## config.mk

```make
export PLATFORM = ihp-sg13g2
export DESIGN_NAME = dr_tx_4phase
export DESIGN_NICKNAME = d
export VERILOG_FILES = /design/src/rtl/dr_tx_4phase_pkg.sv /design/src/rtl/dr_tx_4phase_ack_sync.sv /design/src/rtl/dr_tx_4phase.sv
export SDC_FILE = /design/constraint.sdc
export NUM_CORES = 1
export LEC_CHECK = 0
export BUFFER_PORTS_ARGS = -buffer_cell sg13g2_buf_4
export CAP_MARGIN = 20
export CORE_MARGIN = 20
export CORE_UTILIZATION = 40
export CTS_BUF_LIST = sg13g2_buf_4
export DETAILED_ROUTE_END_ITERATION = 12
export GPL_TIMING_DRIVEN = 1
export PLACE_DENSITY_LB_ADDON = 0.3
export SKIP_CTS_REPAIR_TIMING = 1
export SLEW_MARGIN = 20
export SYNTH_ARGS = -nofsm -noshare
export SYNTH_HDL_FRONTEND = slang
export SYNTH_SLANG_ARGS = --single-unit
```

## constraint.sdc

```tcl
create_clock -name clk -period 2.4 [get_ports clk]
set_input_delay 0.48 -clock clk [delete_from_list [all_inputs] [get_ports clk]]
set_output_delay 0.48 -clock clk [all_outputs]
set_load 0.02 [all_outputs]
```

## src/rtl/dr_tx_4phase_pkg.sv

```systemverilog
// Shared definitions for the dual-rail 4-phase transmitter:
// FSM state encoding, rail codes and the per-bit rail encoder.
package dr_pkg;

    typedef enum logic [1:0] {
        S_IDLE = 2'd0,
        S_DATA = 2'd1,
        S_NULL = 2'd2
    } state_t;

    localparam logic [1:0] DR_NULL = 2'b00;
    localparam logic [1:0] DR_T    = 2'b10;
    localparam logic [1:0] DR_F    = 2'b01;

    // One data bit to its dual-rail pair (never the illegal 11).
    function automatic logic [1:0] dr_rail(input logic b);
        return b ? DR_T : DR_F;
    endfunction

endpackage

```

## src/rtl/dr_tx_4phase_ack_sync.sv

```systemverilog
// Per-bit multi-flop synchronizer for the asynchronous acknowledges.
// Ports: clk, rst (sync, active-high), async_in[WIDTH] raw acks,
// sync_out = last stage, sync_next = stage feeding it, filled = all
// stages have been loaded with real samples since reset.
module ack_sync #(
    parameter int WIDTH  = 4,
    parameter int STAGES = 2
) (
    input  logic             clk,
    input  logic             rst,
    input  logic [WIDTH-1:0] async_in,
    output logic [WIDTH-1:0] sync_out,
    output logic [WIDTH-1:0] sync_next,
    output logic             filled
);

    logic [STAGES-1:0][WIDTH-1:0] q;
    logic [STAGES-1:0]            fill;

    always_ff @(posedge clk) begin
        if (rst) begin
            q    <= '0;
            fill <= '0;
        end else begin
            q    <= {q[STAGES-2:0], async_in};
            fill <= {fill[STAGES-2:0], 1'b1};
        end
    end

    assign sync_out  = q[STAGES-1];
    assign sync_next = q[STAGES-2];
    assign filled    = fill[STAGES-1];

endmodule

```

## src/rtl/dr_tx_4phase.sv

```systemverilog
// Parallel word to dual-rail 4-phase (RZ) transmitter with forked acks.
// Ports: clk, rst (sync, active-high); in_valid/in_ready/in_data word
// handshake; data_out dual-rail rails (pair i at [2i+1:2i], 00 spacer);
// ack[N_ACK] async consumer acks; busy = FSM not idle; err = watchdog.
// Optional watchdog built only when DR_TX_TIMEOUT_EN is defined.
module dr_tx_4phase
    import dr_pkg::*;
#(
    parameter int WIDTH       = 8,
    parameter int N_ACK       = 4,
    parameter int SYNC_STAGES = 2,
    parameter int TIMEOUT_CYC = 255
) (
    input  logic               clk,
    input  logic               rst,
    input  logic               in_valid,
    output logic               in_ready,
    input  logic [WIDTH-1:0]   in_data,
    output logic [2*WIDTH-1:0] data_out,
    input  logic [N_ACK-1:0]   ack,
    output logic               busy,
    output logic               err
);

    if (SYNC_STAGES < 2 || TIMEOUT_CYC < 1) begin : g_param_check
        $error("dr_tx_4phase: SYNC_STAGES >= 2 and TIMEOUT_CYC >= 1");
    end

    state_t             state, state_d;
    logic [2*WIDTH-1:0] data_d;
    logic [2*WIDTH-1:0] code;
    logic               busy_d;
    logic [N_ACK-1:0]   ack_s;
    logic [N_ACK-1:0]   ack_n;
    logic               sync_ok;
    logic               accept;
    logic               acks_hi;
    logic               acks_lo;

    ack_sync #(
        .WIDTH  (N_ACK),
        .STAGES (SYNC_STAGES)
    ) u_sync (
        .clk       (clk),
        .rst       (rst),
        .async_in  (ack),
        .sync_out  (ack_s),
        .sync_next (ack_n),
        .filled    (sync_ok)
    );

    // The FSM moves on the same edge at which ack_s takes its new value,
    // so it decides on the stage feeding ack_s. This keeps the spacer and
    // in_ready aligned with ack_s and saves one cycle per phase.
    assign acks_hi = &ack_n;
    assign acks_lo = ~|ack_n;

    // sync_ok masks the zeros left in the synchronizer by reset, so a
    // consumer still holding its ack high cannot be mistaken for idle.
    assign in_ready = (state == S_IDLE) && sync_ok && ~|ack_s;
    assign accept   = in_valid && in_ready;

    always_comb begin
        code = '0;
        for (int i = 0; i < WIDTH; i++) begin
            code[2*i +: 2] = dr_rail(in_data[i]);
        end
    end

    always_ff @(posedge clk) begin
        if (rst) begin
            state    <= S_IDLE;
            data_out <= '0;
            busy     <= 1'b0;
        end else begin
            state    <= state_d;
            data_out <= data_d;
            busy     <= busy_d;
        end
    end

    always_comb begin
        state_d = state;
        unique case (state)
            S_IDLE:  if (accept)  state_d = S_DATA;
            S_DATA:  if (acks_hi) state_d = S_NULL;
            S_NULL:  if (acks_lo) state_d = S_IDLE;
            default: state_d = S_IDLE;
        endcase
    end

    always_comb begin
        data_d = data_out;
        busy_d = (state_d != S_IDLE);
        if (state == S_IDLE && accept) begin
            data_d = code;
        end else if (state == S_DATA && acks_hi) begin
            data_d = '0;
        end
    end

`ifdef DR_TX_TIMEOUT_EN
    localparam int CW = $clog2(TIMEOUT_CYC + 2);
    localparam logic [CW-1:0] LIMIT = CW'(TIMEOUT_CYC);

    logic [CW-1:0] cnt, cnt_d;
    logic          err_d;

    // err looks at the next count so it rises on the edge the count
    // reaches the limit; the FSM itself is never forced out of a phase.
    always_comb begin
        cnt_d = cnt;
        if (state_d != state) begin
            cnt_d = '0;
        end else if (state != S_IDLE && cnt != '1) begin
            cnt_d = cnt + 1'b1;
        end
        err_d = err || (cnt_d >= LIMIT);
    end

    always_ff @(posedge clk) begin
        if (rst) begin
            cnt <= '0;
            err <= 1'b0;
        end else begin
            cnt <= cnt_d;
            err <= err_d;
        end
    end
`else
    assign err = 1'b0;
`endif

endmodule
```

==> impl_metrics.py, run 1 <==
metrics = {
    "run_status": {
        "outcome": "complete, no violations",
    },
    "route": {
        "drt_iter0_markers": 33,
        "wl_per_cell_um": 20.8,
        "drc": 0,
        "routed_wirelength_um": 3740,
        "ant_nets": 0,
        "via_per_inst": 4.92,
        "vias": 885,
        "first_pass_iters": 4,
    },
    "sta": {
        "fin_tns_setup_ns": 0,
        "drv_fanout": 0,
        "rsz0062_at_grt": "false",
        "final.setup_skew_ns": 0.00467,
        "fin_crit_ns": 1.29,
        "hold_viol_final": 0,
        "post-route-period-util": 0.536,
        "setup-violations-final": 0,
        "max_freq_mhz": 777,
        "relSlewSlack": 0.902,
        "max_slew.worst_pin.slew_ns": 0.247,
        "drv_slew": 0,
    },
    "final_layout": {
        "drive_gt1_frac": 0.244,
        "finalNonFillerCells": 180,
        "antennaDiodeCount": 0,
        "layout-area-overhead-vs-synth_pct": 38.6,
        "nets": 194,
    },
    "flow_run": {
        "maxCapViolations": 0,
    },
    "worst_setup_path": {
        "cpPeakStageDelay_ns": 0.20,
        "crit_type": "reg -> out",
        "crit_slowest_cell": "dfrbpq_1",
        "path_cells": "nor3_2 -> and3_1 -> buf_4",
        "rrSetupSlack_ns": 1.21,
        "crit_path_end_kind": "primary output",
        "cp.arrival_ns": 0.81,
        "critPathMaxFanout": 3,
        "required_ns": 1.92,
        "cp-start-kind": "flip-flop",
    },
    "power_and_ir_drop": {
        "comb_power_share": 0.059,
        "pwr_density_cell_nw_per_um2": 338,
        "swShare": 0.150,
        "power_switching_uw": 149,
        "power_frac_clock": 0.257,
        "ir_worst_vdd_uv": 2800,
        "p_int_uw": 840,
        "p_seq_frac": 0.685,
        "leakage_nw": 140,
    },
    "global_routing": {
        "grt_first_pass_wirelength_um": 6140,
        "gr-total-overflow": 0,
        "grt_pass1_vias": 999,
        "antenna_found_initial": 0,
        "track_usage": 0.0469,
        "grt_max_degree": 9,
    },
    "floorplanning": {
        "io-pin-count": 34,
        "coreArea_um2": 4930,
        "initial_core_util": 0.428,
        "well_tap_count": 0,
        "rows": 18,
        "die_x_um": 113,
        "dieHeight_um": 113,
        "die-area_um2": 12700,
    },
    "cts": {
        "clock_latency_ns": 0.21,
        "clock-root-buffer": "buf_4",
        "clock-sinks": 29,
        "cts_htree_levels": 3,
        "cts_max_path_buffers": 2,
        "cts_made_buffers": 9,
        "tritoncts": "done",
        "clk_pin_slew_ns": 0.04,
    },
    "synth": {
        "ys_ff_latch": 29,
        "syn_area_per_cell_um2": 19.9,
        "synth_compound_area_frac": 0.0893,
        "yosys.area_share.simple": 0.178,
        "ys_top_cells_by_area": "dfrbpq_1 (67%), o21ai_1 (7.7%), nand3_1 (6.9%), nor2b_1 (5.2%), inv_1 (2.6%)",
        "yosysTopAreaCell": "dfrbpq_1",
        "ys_warn_count": 1,
        "synth-seq-area-share": 0.673,
        "synth_comb_area_leader": "simple AND/OR/NAND/NOR gates",
        "synthMuxAreaShare": 0,
        "synth_cell_types": 19,
        "syn_inst": 106,
        "synth_area_um2": 2110,
        "yosys.area.top_type_share": 0.673,
        "synth-xor-area-share": 0,
    },
    "worst_hold_path": {
        "hold_path.class": "reg -> reg",
    },
    "place": {
        "dp.cells": 168,
        "dp_hpwl_um": 3070,
        "portBuffers": 32,
        "gp_congestion": 0.489,
    },
}
Yosys cell counts:
master	instances
dfrbpq_1	29
buf_1	4
tielo	1
nor2_1	3
buf_4	2
nor2b_1	12
o21ai_1	18
inv_1	10
tiehi	1
and3_1	1
nor3_2	1
nor4_1	1
a22oi_1	1
and2_1	1
a21oi_2	1
nand4_1	2
and4_1	1
nand2b_2	1
nand3_1	16
metrics by stage:
stage	instance area, um^2	worst slack, ns	total power [mW]	hold slack (ns)	util
floorplan	2320	1.29	0.711	0.246	-
global placement	2780	1.10	0.739	0.250	0.564
detailed placement	2780	1.02	0.741	0.256	0.564
CTS	2930	1.10	0.994	0.264	0.593
global route	2930	1.06	1.02	0.269	0.593
finish	2930	1.11	0.989	0.262	0.593
power by group through the flow:
stage               clock, mW  sequential (mW)  combinational [mW]
floorplan                   0            0.686              0.0242
global placement            0            0.683              0.0558
detailed placement          0            0.684              0.0571
CTS                     0.260            0.677              0.0574
global route            0.283            0.677              0.0645
finish                  0.254            0.677              0.0579
metal layers:
layer | routed length, um | global-route usage
Metal2 | 2110 | 0.127
Metal3 | 1590 | 0.0687
Metal4 | 44 | 0
Metal5 | 0 | 0
cells in the final DEF, fill, tap and decap left out:
cell	count
and3_1	1
nand4_1	2
tielo	1
nor2b_1	12
nor4_1	1
nand2b_2	1
buf_1	8
dfrbpq_1	29
and2_1	1
nor2_1	3
and4_1	1
inv_1	13
nand3_1	16
o21ai_1	18
nor3_2	1
a21oi_2	1
tiehi	29
buf_4	41
a22oi_1	1
sequential cells by signal (all words and copies together) (netlist names):
signal	flops
u_sync.sync_out	4
busy	1
state	2
data_out	16
u_sync.sync_next	4
u_sync.fill	2
worst paths after layout:
check / from / end / depth (start not counted)
setup / recovery: state[0] / in_ready / 3
hold / removal: u_sync.fill[0] / u_sync.fill[1] / 1
setup reg to reg: state[0] / data_out[8] / 5
hold reg to reg: u_sync.fill[0] / u_sync.fill[1] / 1
worst max-delay path: cells and delay by family, from the launching register on:
family                 cells  cell delay (ns)
AND/OR/NAND/NOR            2             0.29
buffers and inverters      1             0.11
flip-flops                 1             0.20
kinds of logic (layout without fill, tap and decap cells):
kind of cell | count (synthesis) | after routing
AND/OR/NAND/NOR | 39 | 39
flip-flops | 29 | 29
other | 2 | 30
AO/OA/AOI/OAI | 20 | 20
buffers and inverters | 16 | 62
cell type report:
type	count	area (um^2)
multi-input cells	59	564
inverters	10	54.4
clock inverters	3	16.3
clock buffers	9	131
flip-flops and latches	29	1420
tie cells	30	218
repair buffers	40	523
fillers	275	2000
Power figures use the tool's default switching activity.
==> inputs of run 2 (changes only) <==
==> constraint.sdc (replaced) <==
create_clock -name clk -period 1.3 [get_ports clk]
set_input_delay 0.26 -clock clk [delete_from_list [all_inputs] [get_ports clk]]
set_output_delay 0.26 -clock clk [all_outputs]
set_load 0.02 [all_outputs]
==> run 2 against run 1 <==
Sequential share of layout area increased by 0.12 points. Clock power up 83%. Clock skew down 0.0028 ns. Worst hold slack got worse by 0.063 ns. Non-clock buffer count down 1. Register-to-register slack worse by 0.99 ns. Sequential power up 85%. First-iteration DRC count up 6.1%. Clock-buffer cell count did not move. Routed wire length is 3.8% lower. Combinational power rose by 81%. Highest routed layer unchanged.
==> impl_metrics.py, run 2 (synthesis gave the netlist of run 1 again) <==
metrics = {
    "worst_setup_path": {
        "crit_type": "reg -> reg",
        "required_ns": 1.39,
        "cp-start-kind": "flip-flop",
        "cp.arrival_ns": 1.17,
        "cpPeakStageDelay_ns": 0.19,
        "crit_path_end_kind": "flip-flop",
        "crit_slowest_cell": "dfrbpq_1",
        "crit_buf_inv": 2,
        "path_delay_family": "simple AND/OR/NAND/NOR gates",
        "crit_path_frequent_cell": "buf_1",
        "critPathMaxFanout": 8,
        "path_cells": "nor3_2 -> nand4_1 -> buf_1 -> buf_1 -> nand3_1 -> o21ai_1",
    },
    "sta": {
        "rsz0062_at_grt": "false",
        "drv_slew": 0,
        "setup_ws_ns": 0.223,
        "setup-violations-final": 0,
        "hold_viol_final": 0,
        "max_freq_mhz": 929,
        "hold_ws_ns": 0.199,
        "final.setup_skew_ns": 0.00186,
        "fin_tns_setup_ns": 0,
        "fin_crit_ns": 1.08,
        "relSlewSlack": 0.936,
        "drv_fanout": 0,
        "max_slew.worst_pin.slew_ns": 0.161,
        "post-route-period-util": 0.828,
    },
    "final_layout": {
        "postLayoutCellArea_um2": 2920,
        "largest_register_ffs": 16,
        "antennaDiodeCount": 0,
        "layout_common_cells": "buf_4 (41), dfrbpq_1 (29), tiehi (29)",
        "drive_gt1_frac": 0.246,
        "top_register": "data_out",
        "final_common_cell": "buf_4",
        "layout-area-overhead-vs-synth_pct": 38.2,
        "nets": 193,
    },
    "power_and_ir_drop": {
        "p_total_mw": 1.82,
        "leakage_nw": 143,
        "pwr_density_cell_nw_per_um2": 623,
        "ir_worst_vdd_uv": 4340,
    },
    "cts": {
        "clock_latency_ns": 0.21,
        "cts_htree_levels": 3,
        "clock-root-buffer": "buf_4",
        "cts_max_path_buffers": 2,
        "clk_pin_slew_ns": 0.04,
        "tritoncts": "done",
        "clock-sinks": 29,
        "cts_made_buffers": 9,
    },
    "global_routing": {
        "antenna_found_initial": 0,
        "grt_pass1_vias": 882,
        "grt_max_degree": 9,
        "grt_first_pass_wirelength_um": 5750,
        "track_usage": 0.0437,
        "gr-total-overflow": 0,
    },
    "floorplanning": {
        "dieHeight_um": 113,
        "die_x_um": 113,
        "initial_core_util": 0.428,
        "coreArea_um2": 4930,
        "rows": 18,
        "die-area_um2": 12700,
        "io-pin-count": 34,
        "well_tap_count": 0,
    },
    "route": {
        "wl_metal4_um": 27,
        "first_pass_iters": 2,
        "ant_nets": 0,
        "routed_wirelength_um": 3600,
        "wl_per_cell_um": 20.1,
        "dr_wl_metal3_um": 1550,
        "via_per_inst": 4.67,
        "vias": 836,
        "drc": 0,
        "drt_iter0_markers": 35,
        "metal2Wirelength_um": 2020,
    },
    "worst_hold_path": {
        "hold_path.class": "in -> reg",
    },
    "place": {
        "place_area_um2": 2770,
        "gp_congestion": 0.494,
        "portBuffers": 32,
        "dp_hpwl_um": 2970,
        "pre_cts_slack_ns": 0.236,
    },
    "flow_run": {
        "maxCapViolations": 0,
    },
    "run_status": {
        "outcome": "complete, no violations",
    },
}
## run 2: per-layer routing
metal   share of wire  GRT usage
Metal5              0          0
Metal4         0.0075          0
Metal3           0.43     0.0655
Metal2           0.56      0.116
## run 2: final timing paths
kind                                     start             endpoint  slack (ns)  cells past startpoint
worst max-delay path                  state[0]          data_out[5]        0.22                      6
worst min-delay path                    ack[1]  u_sync.sync_next[1]        0.20                      2
worst min register to register  u_sync.fill[0]       u_sync.fill[1]        0.26                      1
worst max register to register        state[0]          data_out[5]        0.22                      6
## run 2: area by class of cell
cell class,count,area [um^2]
multi-input cells,59,564
clock inverters,3,16.3
repair buffers,39,515
fillers,269,2010
tie cells,30,218
inverters,10,54.4
clock buffers,9,131
flip-flops and latches,29,1420
## run 2: stage by stage
stage / cells / utilization
5_1_grt: 179 / 0.592
3_3_place_gp: 167 / 0.562
2_1_floorplan: 134 / -
4_1_cts: 179 / 0.592
6_report: 179 / 0.592
3_5_place_dp: 167 / 0.562
## run 2: where the power goes
| group | internal (mW) | switching (mW) |
|---|---|---|
| logic | 0.0515 | 0.0532 |
| clock network | 0.259 | 0.205 |
| registers | 1.24 | 0.0101 |
| total | 1.55 | 0.268 |
==> inputs of run 3 (changes only) <==
==> constraint.sdc (replaced) <==
create_clock -name clk -period 0.9 [get_ports clk]
set_input_delay 0.18 -clock clk [delete_from_list [all_inputs] [get_ports clk]]
set_output_delay 0.18 -clock clk [all_outputs]
set_load 0.02 [all_outputs]
==> run 3 against run 2 <==
The flow now finishes with violations (setup timing). Core utilization increased by 1.4 points. Global-route usage increased by 0.24 points. Sequential power increased by 45%. Power increased by 45%. Critical path depth decreased by 3. Routed wire length increased by 3.8%.
==> impl_metrics.py, run 3 (synthesis gave the netlist of run 1 again) <==
metrics = {
    "final_layout": {
        "top_register": "data_out",
        "final_common_cell": "buf_4",
        "layout-area-overhead-vs-synth_pct": 41.4,
        "antennaDiodeCount": 0,
        "layout_common_cells": "buf_4 (42), tiehi (29), dfrbpq_1 (27)",
        "finalNonFillerCells": 183,
        "nets": 197,
        "ff_latch_area_um2": 1420,
        "final.fill_count": 263,
        "largest_register_ffs": 16,
        "drive_gt1_frac": 0.290,
        "multiInputGateArea_um2": 568,
    },
    "sta": {
        "setup_ws_ns": -0.0672,
        "max_freq_mhz": 1030,
        "rsz0062_at_grt": "true",
        "setup-violations-final": 17,
        "fin_crit_ns": 0.967,
        "drv_slew": 0,
        "drv_fanout": 0,
        "hold_viol_final": 0,
        "post-route-period-util": 1.07,
        "final.setup_skew_ns": 0.00360,
        "relSlewSlack": 0.937,
        "max_slew.worst_pin.slew_ns": 0.157,
    },
    "floorplanning": {
        "die_x_um": 113,
        "die-area_um2": 12700,
        "rows": 18,
        "coreArea_um2": 4930,
        "initial_core_util": 0.428,
        "dieHeight_um": 113,
        "well_tap_count": 0,
        "io-pin-count": 34,
    },
    "worst_setup_path": {
        "crit_type": "reg -> out",
        "cp-start-kind": "flip-flop",
        "critPathMaxFanout": 3,
        "path_delay_family": "simple AND/OR/NAND/NOR gates",
        "cpPeakStageDelay_ns": 0.19,
        "cp.arrival_ns": 0.79,
        "path_cells": "nor3_2 -> and3_1 -> buf_8",
        "required_ns": 0.72,
        "crit_buf_inv": 1,
        "crit_path_end_kind": "primary output",
        "crit_slowest_cell": "dfrbpq_2",
    },
    "route": {
        "vias": 873,
        "metal2Wirelength_um": 2090,
        "drc": 0,
        "wl_metal4_um": 20,
        "dr_wl_metal3_um": 1620,
        "routed_wirelength_um": 3730,
        "drt_iter0_markers": 42,
        "via_per_inst": 4.77,
        "wl_per_cell_um": 20.4,
        "first_pass_iters": 4,
        "ant_nets": 0,
    },
    "flow_run": {
        "maxCapViolations": 0,
    },
    "place": {
        "gp_congestion": 0.492,
        "dp.cells": 170,
        "portBuffers": 32,
        "dp_hpwl_um": 3050,
    },
    "run_status": {
        "violations": "setup timing",
        "outcome": "complete, but fails checks",
    },
    "cts": {
        "clock-sinks": 29,
        "tritoncts": "done",
        "cts_max_path_buffers": 2,
        "cts_htree_levels": 3,
        "clock_latency_ns": 0.22,
        "clk_pin_slew_ns": 0.04,
        "clock-root-buffer": "buf_4",
        "cts_made_buffers": 9,
    },
    "worst_hold_path": {
        "hold_path.class": "in -> reg",
    },
    "global_routing": {
        "grt_first_pass_wirelength_um": 5900,
        "grt_pass1_vias": 942,
        "gr-total-overflow": 0,
        "antenna_found_initial": 0,
        "grt_max_degree": 9,
        "track_usage": 0.0461,
    },
    "power_and_ir_drop": {
        "comb_power_share": 0.061,
        "power_switching_uw": 390,
        "p_seq_frac": 0.685,
        "ir_worst_vdd_uv": 11900,
        "swShare": 0.148,
        "pwr_density_cell_nw_per_um2": 883,
        "leakage_nw": 141,
        "power_frac_clock": 0.254,
        "p_int_mw": 2.25,
        "p_total_mw": 2.64,
    },
}
[run 3: cell types whose count changed in the layout (fill, tap and decap cells not counted), sizes merged]
| cell | before | now |
|---|---|---|
| buf | 48 | 52 |
[run 3: per-layer routing]
metal,part of all wire,track usage,vias to the layer above
Metal5,0,0,-
Metal4,0.0054,0,0
Metal3,0.43,0.0672,8
Metal2,0.56,0.125,363
Metal1,-,-,502
[run 3: final cells by class]
| class | instances | area share |
|---|---|---|
| flip-flops and latches | 29 | 0.477 |
| multi-input cells | 59 | 0.190 |
| clock inverters | 3 | 0.00547 |
| inverters | 10 | 0.0182 |
| tie cells | 30 | 0.0729 |
| repair buffers | 43 | 0.193 |
| clock buffers | 9 | 0.0437 |
[run 3: power by group through the flow]
stage / logic [mW] / clock network [mW] / registers (mW)
final: 0.161 / 0.669 / 1.81
after global routing: 0.178 / 0.749 / 1.81
after CTS: 0.156 / 0.692 / 1.81
after detailed placement: 0.156 / 0 / 1.82
after global placement: 0.152 / 0 / 1.82
after floorplan: 0.0662 / 0 / 1.83
[run 3: worst reg2reg max path, stage by stage, from the launching register on]
cell      delay (ns)
dfrbpq_2        0.19
nor3_2          0.11
nand4_1         0.16
nand2b_2        0.16
buf_4           0.10
o21ai_1         0.09
[run 3: metrics by stage]
step | hold WS (ns) | setup WS, ns | TNS [ns] | instance area (um^2) | utilization
3_5_place_dp | 0.254 | -0.0348 | -0.156 | 2810 | 0.570
3_3_place_gp | 0.249 | 0.0420 | 0 | 2810 | 0.570
2_1_floorplan | 0.246 | -0.0204 | -0.204 | 2330 | -
5_1_grt | 0.0893 | -0.169 | -2.18 | 2990 | 0.606
6_report | 0.111 | -0.0672 | -0.521 | 2990 | 0.606
4_1_cts | 0.100 | -0.0829 | -0.425 | 2960 | 0.600
[run 3: worst paths after layout]
kind             startpoint             endpoint  slack, ns  depth (start not counted)
max reg2reg        state[1]          data_out[2]      -0.05                          5
min                  ack[0]  u_sync.sync_next[0]       0.11                          2
min reg2reg  u_sync.fill[0]       u_sync.fill[1]       0.26                          1
max                state[1]             in_ready      -0.07                          3
